<file path="src/rtl/riscv_pkg.sv">
// Shared constants for the RISCVCPU matrix program and its result dumper.
// Holds matrix-dimension defaults, the result-area base, dump states and header layout.
package riscv_pkg;
  localparam int M_DEF  = 3;
  localparam int N_DEF  = 4;
  localparam int N2_DEF = 3;

  // Result matrix sits after matrix1 (M x N) and matrix2 (N x N2), 4 bytes per element.
  function automatic int res_base(input int m, input int n, input int n2);
    return m * n * 4 + n * n2 * 4;
  endfunction

  typedef enum logic [2:0] {
    IDLE, HDR, FETCH, PRESENT, CKS, DONE
  } dump_state_e;

  localparam int HDR_CC_LSB = 16;
  localparam int HDR_IC_LSB = 0;

  function automatic logic [31:0] make_header(input logic [15:0] cc, input logic [15:0] ic);
    logic [31:0] h;
    h = '0;
    h[HDR_CC_LSB +: 16] = cc;
    h[HDR_IC_LSB +: 16] = ic;
    return h;
  endfunction
endpackage

</file>
<file path="src/rtl/result_dumper_byte_word_assembler.sv">
// byte_word_assembler: while run_i is high, issues 4 sequential byte reads (1-cycle latency)
// and shifts them into a big-endian word; word_rdy_o pulses as the last byte is captured.
module byte_word_assembler
  import riscv_pkg::*;
#(
  parameter int ADDR_W = 8
) (
  input  logic              clk_i,
  input  logic              rst_i,
  input  logic              run_i,
  input  logic [ADDR_W-1:0] base_addr_i,
  output logic [ADDR_W-1:0] mem_addr_o,
  output logic              mem_rd_o,
  input  logic [7:0]        mem_rdata_i,
  output logic [31:0]       word_o,
  output logic              word_rdy_o
);
  logic [2:0]        cnt_q, cnt_d;
  logic              rd_q;
  logic              last_q;
  logic [31:0]       word_q;
  logic [ADDR_W-1:0] addr_q;
  logic [ADDR_W-1:0] addr_now;

  assign mem_rd_o   = run_i & ~cnt_q[2];
  assign addr_now   = base_addr_i + ADDR_W'(cnt_q[1:0]);
  // The address bus holds its last issued value whenever no read is in flight.
  assign mem_addr_o = mem_rd_o ? addr_now : addr_q;
  assign word_o     = word_q;
  assign word_rdy_o = last_q;

  always_comb begin
    cnt_d = 3'd0;
    if (run_i) cnt_d = cnt_q[2] ? cnt_q : cnt_q + 3'd1;
  end

  always_ff @(posedge clk_i) begin
    if (rst_i) begin
      cnt_q  <= 3'd0;
      rd_q   <= 1'b0;
      last_q <= 1'b0;
      word_q <= '0;
      addr_q <= '0;
    end else begin
      cnt_q  <= cnt_d;
      rd_q   <= mem_rd_o;
      last_q <= mem_rd_o & (cnt_q[1:0] == 2'd3);
      if (mem_rd_o) addr_q <= addr_now;
      if (rd_q) word_q <= {word_q[23:0], mem_rdata_i};
    end
  end
endmodule

</file>
<file path="src/rtl/result_dumper.sv">
// result_dumper: on a rising edge of done_i, streams {clock_count, instr_cnt} then the
// M x N2 result matrix from data memory. RESULT_DUMP_CHECKSUM_EN appends a sum word.
//   state   | meaning
//   IDLE    | waiting for a fresh done_i rising edge
//   HDR     | presenting the counter snapshot
//   FETCH   | reading 4 bytes of result word w
//   PRESENT | presenting result word w
//   CKS     | presenting the running sum (checksum build only)
//   DONE    | dump complete, waiting for done_i to drop
module result_dumper
  import riscv_pkg::*;
#(
  parameter int M      = M_DEF,
  parameter int N      = N_DEF,
  parameter int N2     = N2_DEF,
  parameter int ADDR_W = 8
) (
  input  logic              CLOCK_50,
  input  logic              reset,
  input  logic              done_i,
  input  logic [15:0]       clock_count_i,
  input  logic [15:0]       instr_cnt_i,
  output logic [ADDR_W-1:0] mem_addr_o,
  output logic              mem_rd_o,
  input  logic [7:0]        mem_rdata_i,
  output logic              out_valid,
  input  logic              out_ready,
  output logic [31:0]       out_data,
  output logic              out_last,
  output logic              busy,
  output logic              finished
);
  localparam int RES_BASE = res_base(M, N, N2);
  localparam int NWORDS   = M * N2;
  localparam int WW       = (NWORDS > 1) ? $clog2(NWORDS) : 1;
  localparam logic [WW-1:0] W_LAST = WW'(NWORDS - 1);

  dump_state_e       state_q, state_d;
  logic              done_q;
  logic [31:0]       hdr_q, hdr_d;
  logic [WW-1:0]     w_q, w_d;
  logic [31:0]       asm_word;
  logic              asm_rdy;
  logic              asm_run;
  logic              trig;
  logic [ADDR_W-1:0] word_base;
`ifdef RESULT_DUMP_CHECKSUM_EN
  logic [31:0]       cks_q, cks_d;
`endif

  assign trig      = done_i & ~done_q;
  assign word_base = ADDR_W'(RES_BASE) + ADDR_W'({w_q, 2'b00});

  byte_word_assembler #(.ADDR_W(ADDR_W)) u_asm (
    .clk_i       (CLOCK_50),
    .rst_i       (reset),
    .run_i       (asm_run),
    .base_addr_i (word_base),
    .mem_addr_o  (mem_addr_o),
    .mem_rd_o    (mem_rd_o),
    .mem_rdata_i (mem_rdata_i),
    .word_o      (asm_word),
    .word_rdy_o  (asm_rdy)
  );

  // Tracks done_i through reset so a level already high at reset release never triggers.
  always_ff @(posedge CLOCK_50) done_q <= done_i;

  always_ff @(posedge CLOCK_50) begin
    if (reset) begin
      state_q <= IDLE;
      hdr_q   <= '0;
      w_q     <= '0;
`ifdef RESULT_DUMP_CHECKSUM_EN
      cks_q   <= '0;
`endif
    end else begin
      state_q <= state_d;
      hdr_q   <= hdr_d;
      w_q     <= w_d;
`ifdef RESULT_DUMP_CHECKSUM_EN
      cks_q   <= cks_d;
`endif
    end
  end

  always_comb begin
    state_d   = state_q;
    hdr_d     = hdr_q;
    w_d       = w_q;
    asm_run   = 1'b0;
    out_valid = 1'b0;
    out_data  = '0;
    out_last  = 1'b0;
    busy      = 1'b0;
    finished  = 1'b0;
`ifdef RESULT_DUMP_CHECKSUM_EN
    cks_d     = cks_q;
`endif
    case (state_q)
      IDLE: begin
        if (trig) begin
          hdr_d   = make_header(clock_count_i, instr_cnt_i);
`ifdef RESULT_DUMP_CHECKSUM_EN
          cks_d   = '0;
`endif
          state_d = HDR;
        end
      end
      HDR: begin
        busy      = 1'b1;
        out_valid = 1'b1;
        out_data  = hdr_q;
        if (out_ready) begin
          w_d     = '0;
`ifdef RESULT_DUMP_CHECKSUM_EN
          cks_d   = cks_q + hdr_q;
`endif
          state_d = FETCH;
        end
      end
      FETCH: begin
        busy    = 1'b1;
        asm_run = 1'b1;
        if (asm_rdy) state_d = PRESENT;
      end
      PRESENT: begin
        busy      = 1'b1;
        out_valid = 1'b1;
        out_data  = asm_word;
`ifndef RESULT_DUMP_CHECKSUM_EN
        out_last  = (w_q == W_LAST);
`endif
        if (out_ready) begin
`ifdef RESULT_DUMP_CHECKSUM_EN
          cks_d = cks_q + asm_word;
`endif
          if (w_q != W_LAST) begin
            w_d     = w_q + WW'(1);
            state_d = FETCH;
          end else begin
`ifdef RESULT_DUMP_CHECKSUM_EN
            state_d = CKS;
`else
            state_d = DONE;
`endif
          end
        end
      end
`ifdef RESULT_DUMP_CHECKSUM_EN
      CKS: begin
        busy      = 1'b1;
        out_valid = 1'b1;
        out_data  = cks_q;
        out_last  = 1'b1;
        if (out_ready) state_d = DONE;
      end
`endif
      DONE: begin
        finished = 1'b1;
        if (!done_i) state_d = IDLE;
      end
      default: state_d = IDLE;
    endcase
  end
endmodule
</file>
<file path="config.mk">
export PLATFORM = ihp-sg13g2
export DESIGN_NAME = result_dumper
export DESIGN_NICKNAME = d
export VERILOG_FILES = /design/src/rtl/riscv_pkg.sv /design/src/rtl/result_dumper_byte_word_assembler.sv /design/src/rtl/result_dumper.sv
export SDC_FILE = /design/constraint.sdc
export NUM_CORES = 1
export LEC_CHECK = 0
export ABC_AREA = 1
export BUFFER_PORTS_ARGS = -buffer_cell sg13g2_buf_4
export CORE_AREA = 20 20 145 148
export DETAILED_ROUTE_END_ITERATION = 10
export DIE_AREA = 0 0 165 168
export GPL_TIMING_DRIVEN = 0
export PLACE_DENSITY = 0.77
export SYNTH_ARGS = -nofsm -noshare
export SYNTH_HDL_FRONTEND = slang
export SYNTH_HIERARCHICAL = 1
export SYNTH_SLANG_ARGS = --single-unit
</file>
<file path="constraint.sdc">
create_clock -name CLOCK_50 -period 2.8 [get_ports CLOCK_50]
set_input_delay 0.42 -clock CLOCK_50 [delete_from_list [all_inputs] [get_ports CLOCK_50]]
set_output_delay 0.42 -clock CLOCK_50 [all_outputs]
set_load 0.05 [all_outputs]
</file>
==> impl_metrics.py, run 1 <==
metrics = {
    "run_status": {
        "status": "complete, but fails checks",
        "violations": "max-fanout violations",
    },
    "cts": {
        "clockRootBuffer": "buf_4",
        "numCtsBuffers": 17,
        "cts_setup_buffers": 0,
        "cts_sinks": 85,
        "ctsResizeCount": 0,
        "cts_tree": "done",
        "h-tree-depth": 4,
        "clk_latency_ns": 0.34,
        "cts_buffer_depth": 2,
        "cts_hold_buf": 0,
        "cts.clk_slew.worst_paths_ns": 0.04,
    },
    "final_layout": {
        "antenna_cells": 0,
        "stdcell_count": 745,
        "finish.utilization_pct": 65.9,
        "nNetsFinal": 780,
        "drive_gt1_share_pct": 18.0,
        "area_delta_synth_final_pct": 33.5,
    },
    "min_path": {
        "holdCritStartpoint": "done_i",
        "hold_class": "input port to flip-flop",
    },
    "floorplan": {
        "fp-row-count": 33,
        "die_h_um": 168,
        "num_io_pins": 89,
        "start_util_pct": 49.4,
        "die-area_mm2": 0.0277,
        "die_w_um": 165,
        "coreArea_mm2": 0.0156,
        "n_tap_cell": 0,
    },
    "sta": {
        "drv_fanout": 1,
        "fin_ws_ns": 0.648,
        "whs_ns": 0.168,
        "clock.fmax_mhz": 465,
        "rsz0062_at_grt": "false",
        "slew_headroom_pct": 89.0,
        "worstMarginPinSlew_ns": 0.275,
        "setup_viol": 0,
        "skew_ns": 0.00423,
        "tns_ns": 0,
        "period_share_pct": 76.9,
        "slew_viol_final": 0,
        "layout_min_cycle_time_ns": 2.15,
        "hold_viol_final": 0,
    },
    "routing": {
        "vias": 3912,
        "drt_wl_total_mm": 16.8,
        "post-route-drc-count": 0,
        "antenna_left": 0,
        "vias_per_cell": 5.25,
        "metal4_length_um": 741,
        "dr.pass1.iters": 4,
        "wl_metal2_mm": 9.34,
        "wl_per_cell_um": 22.5,
        "drt_iter0_markers": 219,
        "wl_metal3_mm": 6.71,
    },
    "flow_run": {
        "max_cap_viol_count": 0,
    },
    "worst_setup_path": {
        "crit_type": "flip-flop to output pin",
        "cp-end-kind": "output pin",
        "crit_arrival_ns": 1.73,
        "startpoint": "state_q[0]",
        "start_kind": "flip-flop",
        "worstPathMaxFanout": 8,
        "worstReg2RegStart": "state_q[1]",
        "required_ns": 2.38,
    },
    "logic_synthesis": {
        "syn_avg_cell_area_um2": 15.0,
        "synth_top_area_share_pct": 54.2,
        "synthTopCellsByArea": "dfrbpq_1, o21ai_1, a21oi_1, nand2_1, inv_1",
        "ys_warn_count": 4,
        "syn_area_mm2": 0.00769,
        "synth_top_cell_by_area": "dfrbpq_1",
        "synth_comb_area_leader": "compound AO/OA/AOI/OAI gates",
        "synth_compound_area_share_pct": 21.2,
        "synth-seq-area-share_pct": 54.2,
        "synthCells": 513,
        "synth_common_cells": "o21ai_1, dfrbpq_1, a21oi_1, inv_1, nand2_1",
        "ys_seq_elements": 85,
        "synth_most_common_cell": "o21ai_1",
        "synth_xor_area_share_pct": 0.378,
        "synth.area.mux_share_pct": 0,
        "ys.flop_type": "dfrbpq_1",
        "ys_types": 26,
        "synthSimpleGateAreaFrac_pct": 14.0,
    },
    "power_and_ir_drop": {
        "net-switching-power_mw": 1.03,
        "p_leak_nw": 394,
        "switching_share_pct": 27.3,
        "p_int_mw": 2.74,
        "p_clk_share_pct": 20.3,
        "combinationalPowerShare_pct": 26.3,
        "p_seq_share_pct": 53.5,
        "ir_drop_v": 0.00968,
        "power_per_cell_area_mw_per_mm2": 368,
    },
    "global_route": {
        "antenna_found_initial": 0,
        "track_usage_pct": 8.51,
        "grt_first_pass_wirelength_mm": 26.5,
        "grt_pass1_vias": 4002,
        "grt_max_degree": 17,
        "grt_overflow_total": 0,
    },
    "placed_design": {
        "post-place-ws_ns": 1.03,
        "place_inst": 717,
        "io_buffer_count": 88,
        "gp_congestion": 0.521,
        "dp_hpwl_mm": 13.7,
    },
}
-- worst max-delay path, cell delays in order (launching register included) --
cell and delay, ns:
dfrbpq_1 0.21, inv_2 0.04, nor2_2 0.11, nand2_2 0.10, inv_2 0.05, buf_1 0.18, buf_2 0.15, buf_1 0.20
nand2_1 0.12, o21ai_1 0.06, buf_4 0.16
-- cell families (layout without fill, tap and decap cells) --
group | Yosys count | count (layout)
and+or+nand+nor | 135 | 135
buffers and inverters | 109 | 255
AOI/OAI and AO/OA | 179 | 179
other | 3 | 89
xor gates and xnor gates | 2 | 2
DFF | 85 | 85
-- cells in the final DEF, fill, tap and decap left out, types with 2 or more instances in the layout --
master / n
a21oi_1: 77
buf_1: 44
buf_2: 5
buf_4: 96
buf_8: 19
dfrbpq_1: 85
inv_1: 88
inv_2: 3
nand2_1: 77
nand2_2: 4
nand2b_1: 3
nand3_1: 8
nand3b_1: 3
nor2_1: 26
nor2_2: 4
nor2b_1: 4
nor3_1: 3
o21ai_1: 100
tiehi: 85
tielo: 4
xor2_1: 2
-- through the flow --
| stage | total power, mW | cell area (µm²) |
|---|---|---|
| CTS | 3.80 | 10300 |
| floorplan | 2.66 | 8310 |
| detailed placement | 3.03 | 9810 |
| global route | 3.96 | 10300 |
| global placement | 2.97 | 9590 |
| finish | 3.78 | 10300 |
-- state kept, by name, summed over array words and instances, names as in the netlist --
signal / count
done_q: 1
state_q: 3
u_asm/cnt_q: 3
u_asm/word_rdy_o: 1
hdr_q: 32
u_asm/addr_q: 8
u_asm/word_o: 32
w_q: 4
u_asm/rd_q: 1
-- area by class of cell --
type                    instances  area (µm²)
inverters                      80         441
multi-input cells             316        2740
flip-flops and latches         85        4160
fillers                       800        5310
tie cells                      89         646
repair buffers                118        1500
plain buffers                  29         319
clock buffers                  17         392
clock inverters                11        59.9
-- metal layers --
layer   part of all wire (%)  vias up  track usage (%)
Metal2                    56     1729             22.7
Metal4                   4.4        0                0
Metal3                    40       96             12.4
Metal1                     -     2087                -
Metal5                     0        -                0
-- power by group through the flow --
| stage | Clock [mW] | Combinational (mW) | Sequential [mW] |
|---|---|---|---|
| 5_1_grt | 0.833 | 1.09 | 2.03 |
| 3_5_place_dp | 0 | 0.995 | 2.04 |
| 2_1_floorplan | 0 | 0.650 | 2.01 |
| 4_1_cts | 0.782 | 1.00 | 2.02 |
| 6_report | 0.765 | 0.992 | 2.02 |
| 3_3_place_gp | 0 | 0.933 | 2.03 |
-- final timing paths --
check                      to  slack, ns  depth (start not counted)
setup / recovery  out_data[6]       0.65                         10
setup reg to reg    hdr_q[17]       1.32                         10
hold / removal         done_q       0.17                          1
hold reg to reg     hdr_q[22]       0.29                          2
Note: power is estimated with default switching activity, not from simulation.
==> run 2: changes to the inputs <==
==> constraint.sdc (replaced) <==
create_clock -name CLOCK_50 -period 2.2 [get_ports CLOCK_50]
set_input_delay 0.33 -clock CLOCK_50 [delete_from_list [all_inputs] [get_ports CLOCK_50]]
set_output_delay 0.33 -clock CLOCK_50 [all_outputs]
set_load 0.05 [all_outputs]
==> run 2 against run 1 <==
The run still ends with max-fanout violations unresolved. Clock power grew 27%. Non-clock buffer count is the same. Utilization is essentially flat. Critical path depth is the same. Final cell count is the same. First-iteration DRC count grew 9.6%. Hold slack lost 0.090 ns. Count of clock-buffer cells in the layout is the same. Sequential power grew 27%. Register-to-register slack lost 0.60 ns. Via count shrank 0.20%. Combinational power grew 27%. Critical endpoint is now out_data[20]. Largest power group unchanged.
==> impl_metrics.py, run 2 (same netlist as run 1, synthesis figures left out) <==
metrics = {
    "floorplan": {
        "die_h_um": 168,
        "coreArea_mm2": 0.0156,
        "start_util_pct": 49.4,
        "num_io_pins": 89,
        "fp-row-count": 33,
        "n_tap_cell": 0,
        "die-area_mm2": 0.0277,
        "die_w_um": 165,
    },
    "placed_design": {
        "io_buffer_count": 88,
        "place_inst": 717,
        "post-place-ws_ns": 0.520,
        "place_area_mm2": 0.00981,
        "gp_congestion": 0.521,
        "dp_hpwl_mm": 13.7,
    },
    "sta": {
        "worstMarginPinSlew_ns": 0.275,
        "whs_ns": 0.0789,
        "period_share_pct": 91.1,
        "fin_ws_ns": 0.196,
        "layout_min_cycle_time_ns": 2.00,
        "tns_ns": 0,
        "hold_viol_final": 0,
        "slew_headroom_pct": 89.0,
        "slew_viol_final": 0,
        "setup_viol": 0,
        "drv_fanout": 1,
        "skew_ns": 0.00422,
        "clock.fmax_mhz": 499,
        "rsz0062_at_grt": "false",
    },
    "cts": {
        "cts_tree": "done",
        "cts_hold_buf": 0,
        "cts_buffer_depth": 2,
        "clockRootBuffer": "buf_4",
        "clk_latency_ns": 0.34,
        "cts.clk_slew.worst_paths_ns": 0.04,
        "cts_sinks": 85,
        "numCtsBuffers": 17,
        "h-tree-depth": 4,
    },
    "final_layout": {
        "stdcell_count": 745,
        "area_delta_synth_final_pct": 33.5,
        "stdcell_area_mm2": 0.0103,
        "drive_gt1_share_pct": 18.1,
        "final_common_cell": "o21ai_1",
        "antenna_cells": 0,
        "layout_common_cells": "o21ai_1, buf_4, inv_1",
        "nNetsFinal": 780,
    },
    "worst_setup_path": {
        "crit_arrival_ns": 1.67,
        "crit_type": "flip-flop to output pin",
        "start_kind": "flip-flop",
        "crit_chain": "inv_2 -> nor2_2 -> nand2_2 -> inv_2 -> buf_1 -> buf_2 -> buf_1 -> nand2_1 -> o21ai_1 -> buf_4",
        "worst_path_max_delay_cell": "dfrbpq_1",
        "cpPeakStageDelay_ns": 0.21,
        "worstPathMaxFanout": 8,
        "cp_top_family": "buffers and inverters",
        "required_ns": 1.87,
        "cp-end-kind": "output pin",
        "path_buf_inv": 6,
    },
    "global_route": {
        "grt_pass1_vias": 4002,
        "track_usage_pct": 8.51,
        "grt_first_pass_wirelength_mm": 26.5,
        "antenna_found_initial": 0,
        "grt_max_degree": 17,
        "grt_overflow_total": 0,
    },
    "run_status": {
        "status": "complete, but fails checks",
        "violations": "max-fanout violations",
    },
    "flow_run": {
        "max_cap_viol_count": 0,
    },
    "routing": {
        "post-route-drc-count": 0,
        "antenna_left": 0,
        "drt_wl_total_mm": 16.8,
        "vias_per_cell": 5.24,
        "wl_per_cell_um": 22.5,
        "drt_iter0_markers": 240,
        "dr.pass1.iters": 4,
        "vias": 3904,
    },
    "power_and_ir_drop": {
        "p_seq_share_pct": 53.5,
        "net-switching-power_mw": 1.31,
        "power_per_cell_area_mw_per_mm2": 469,
        "ir_drop_v": 0.0123,
        "combinationalPowerShare_pct": 26.3,
        "p_leak_nw": 394,
        "p_int_mw": 3.49,
        "p_clk_share_pct": 20.2,
        "switching_share_pct": 27.3,
    },
    "min_path": {
        "hold_class": "input port to flip-flop",
    },
}
## run 2: cell type report
class,count,area (µm²)
inverters,80,441
fillers,800,5310
plain buffers,29,319
flip-flops and latches,85,4160
tie cells,89,646
clock buffers,17,392
clock inverters,11,59.9
repair buffers,118,1500
multi-input cells,316,2740
## run 2: through the flow
stage,utilization (%),total power [mW]
after floorplan,-,3.39
after CTS,65.9,4.84
after detailed placement,63.0,3.86
after global routing,65.9,5.04
after global placement,61.6,3.77
final,65.9,4.81
## run 2: worst paths after layout
kind / to / cells past startpoint / start / slack, ns
min reg2reg: hdr_q[22] / 2 / hdr_q[22] / 0.29
min: done_q / 1 / done_i / 0.08
max reg2reg: hdr_q[17] / 10 / state_q[1] / 0.72
max: out_data[20] / 10 / state_q[0] / 0.20
## run 2: worst reg2reg max path, delay by kind of cell (launching register included)
family | cells | stage delay (ns)
buf+inv | 6 | 0.81
flops | 1 | 0.24
simple gates | 2 | 0.10
compound gates | 2 | 0.21
## run 2: per-layer routing
layer	wire length (µm)	vias to the layer above	GRT usage (%)
Metal5	0	-	0
Metal4	752	0	0
Metal3	6710	97	12.4
Metal2	9310	1720	22.7
Metal1	-	2087	-
## run 2: power groups by stage
stage / combinational (mW) / clock (mW) / sequential (mW)
final: 1.26 / 0.974 / 2.57
after global routing: 1.39 / 1.06 / 2.59
after CTS: 1.27 / 0.995 / 2.57
after detailed placement: 1.27 / 0 / 2.59
after global placement: 1.19 / 0 / 2.59
after floorplan: 0.827 / 0 / 2.56
## run 2: timing repair
action,in CTS,in global routing
endpoints found under the setup margin,0,2
setup buffers,0,0
resized for setup,0,1
==> run 3: changes to the inputs <==
--- a/config.mk
+++ b/config.mk
@@ -11,7 +11,7 @@
 export DETAILED_ROUTE_END_ITERATION = 10
 export DIE_AREA = 0 0 165 168
 export GPL_TIMING_DRIVEN = 0
-export PLACE_DENSITY = 0.77
+export PLACE_DENSITY = 0.74
 export SYNTH_ARGS = -nofsm -noshare
 export SYNTH_HDL_FRONTEND = slang
 export SYNTH_HIERARCHICAL = 1
==> constraint.sdc (replaced) <==
create_clock -name CLOCK_50 -period 2.24 [get_ports CLOCK_50]
set_input_delay 0.336 -clock CLOCK_50 [delete_from_list [all_inputs] [get_ports CLOCK_50]]
set_output_delay 0.336 -clock CLOCK_50 [all_outputs]
set_load 0.05 [all_outputs]
==> run 3 against run 2 <==
The run still ends with max-fanout violations unresolved. Critical path type unchanged. Worst setup slack lost 0.0072 ns. Die area stayed put. Hold slack better by 0.015 ns. Count of clock-buffer cells in the layout unchanged. Global-route usage down 0.10 points. Clock power is 2.3% lower.
==> impl_metrics.py, run 3 (same netlist as run 1, synthesis figures left out) <==
metrics = {
    "final_layout": {
        "stdcell_area_mm2": 0.0103,
        "stdcell_count": 745,
        "layout_common_cells": "o21ai_1, buf_4, inv_1",
        "fill_cells": 825,
        "final_common_cell": "o21ai_1",
        "antenna_cells": 0,
        "drive_gt1_share_pct": 18.0,
        "nNetsFinal": 780,
        "area_delta_synth_final_pct": 33.5,
        "multi_input_area_mm2": 0.00274,
        "area.sequential_mm2": 0.00416,
    },
    "min_path": {
        "hold_path_end": "done_q",
        "min_path_cells": 1,
        "holdCritStartpoint": "done_i",
        "hold_class": "input port to flip-flop",
    },
    "routing": {
        "vias_per_cell": 5.14,
        "wl_per_cell_um": 22.5,
        "dr.pass1.iters": 4,
        "post-route-drc-count": 0,
        "antenna_left": 0,
        "vias": 3833,
        "drt_wl_total_mm": 16.8,
        "drt_iter0_markers": 204,
    },
    "worst_setup_path": {
        "worstReg2RegStart": "state_q[1]",
        "worstPathMaxFanout": 8,
        "start_kind": "flip-flop",
        "r2r_cells": 10,
        "regToRegSetupSlack_ns": 0.73,
        "startpoint": "state_q[0]",
        "cp-end-kind": "output pin",
        "crit_chain": "inv_2 -> nor2_2 -> nand2_2 -> inv_2 -> buf_1 -> buf_2 -> buf_1 -> nand2_1 -> o21ai_1 -> buf_4",
        "crit_type": "flip-flop to output pin",
        "r2r-end": "hdr_q[30]",
        "worst_path_max_delay_cell": "dfrbpq_1",
        "required_ns": 1.90,
        "cpPeakStageDelay_ns": 0.22,
        "crit_arrival_ns": 1.72,
    },
    "sta": {
        "layout_min_cycle_time_ns": 2.05,
        "skew_ns": 0.00275,
        "period_share_pct": 91.6,
        "drv_fanout": 1,
        "slew_headroom_pct": 88.9,
        "rsz0062_at_grt": "false",
        "clock.fmax_mhz": 487,
        "hold_viol_final": 0,
        "tns_ns": 0,
        "setup_viol": 0,
        "slew_viol_final": 0,
        "worstMarginPinSlew_ns": 0.279,
        "fin_ws_ns": 0.188,
    },
    "placed_design": {
        "place_area_mm2": 0.00981,
        "io_buffer_count": 88,
        "gp_congestion": 0.540,
        "place_inst": 717,
        "dp_hpwl_mm": 13.7,
        "post-place-ws_ns": 0.538,
    },
    "cts": {
        "cts_sinks": 85,
        "cts_buffer_depth": 2,
        "cts.clk_slew.worst_paths_ns": 0.03,
        "cts_tree": "done",
        "cts_setup_buffers": 0,
        "ctsResizeCount": 0,
        "clockRootBuffer": "buf_4",
        "cts_hold_buf": 0,
        "h-tree-depth": 4,
        "numCtsBuffers": 17,
        "clk_latency_ns": 0.33,
    },
    "floorplan": {
        "start_util_pct": 49.4,
        "n_tap_cell": 0,
        "fp-row-count": 33,
        "num_io_pins": 89,
        "die_h_um": 168,
        "coreArea_mm2": 0.0156,
        "die-area_mm2": 0.0277,
        "die_w_um": 165,
    },
    "power_and_ir_drop": {
        "ir_drop_v": 0.00546,
        "switching_share_pct": 27.3,
        "combinationalPowerShare_pct": 26.2,
        "p_leak_nw": 388,
        "power_per_cell_area_mw_per_mm2": 460,
        "total_power_mw": 4.72,
        "net-switching-power_mw": 1.29,
        "p_int_mw": 3.43,
        "p_seq_share_pct": 53.6,
        "p_clk_share_pct": 20.2,
    },
    "run_status": {
        "status": "complete, but fails checks",
        "violations": "max-fanout violations",
    },
    "global_route": {
        "grt_pass1_vias": 3992,
        "grt_first_pass_wirelength_mm": 26.2,
        "track_usage_pct": 8.41,
        "grt_max_degree": 17,
        "antenna_found_initial": 0,
        "grt_overflow_total": 0,
    },
    "flow_run": {
        "max_cap_viol_count": 0,
    },
}
## run 3: power by group through the flow
| stage | sequential, mW | clock, mW | combinational (mW) |
|---|---|---|---|
| 2_1_floorplan | 2.51 | 0 | 0.812 |
| 3_3_place_gp | 2.54 | 0 | 1.16 |
| 3_5_place_dp | 2.55 | 0 | 1.24 |
| 4_1_cts | 2.53 | 0.971 | 1.25 |
| 5_1_grt | 2.54 | 1.02 | 1.37 |
| 6_report | 2.53 | 0.952 | 1.24 |
## run 3: layout make-up
type                    count  share of cell area, %
flip-flops and latches     85                   40.6
multi-input cells         316                   26.7
repair buffers            118                   14.6
plain buffers              29                   3.11
clock inverters            11                  0.584
inverters                  80                   4.30
clock buffers              17                   3.82
tie cells                  89                   6.30
## run 3: worst max path at each step
| stage | end | cells past startpoint | slack [ns] |
|---|---|---|---|
| after floorplan | out_data[0] | 5 | 0.69 |
| after global routing | out_data[21] | 10 | 0.01 |
| after detailed placement | out_data[21] | 10 | 0.54 |
| final | out_data[21] | 10 | 0.19 |
| after CTS | out_data[21] | 10 | 0.17 |
| after global placement | out_data[21] | 6 | 0.79 |
## run 3: layer usage
metal   track usage, %  share of wire (%)  vias to the layer above  wire, µm
Metal5               0                  0                        -         0
Metal3            12.4                 40                       82      6760
Metal4               0                3.8                        0       632
Metal2            22.2                 56                     1667      9370
Metal1               -                  -                     2084         -
## run 3: metrics by stage
step / hold slack (ns) / util, %
2_1_floorplan: 0.271 / -
3_3_place_gp: 0.281 / 61.6
3_5_place_dp: 0.285 / 63.0
4_1_cts: 0.0793 / 65.9
5_1_grt: 0.0599 / 65.9
6_report: 0.0940 / 65.9
## run 3: critical path: cells and delay by family (launching register included)
kind / cells / cell delay (ns)
buffers and inverters: 6 / 0.79
AND/OR/NAND/NOR: 3 / 0.31
flip-flops: 1 / 0.22
AO/OA/AOI/OAI: 1 / 0.08
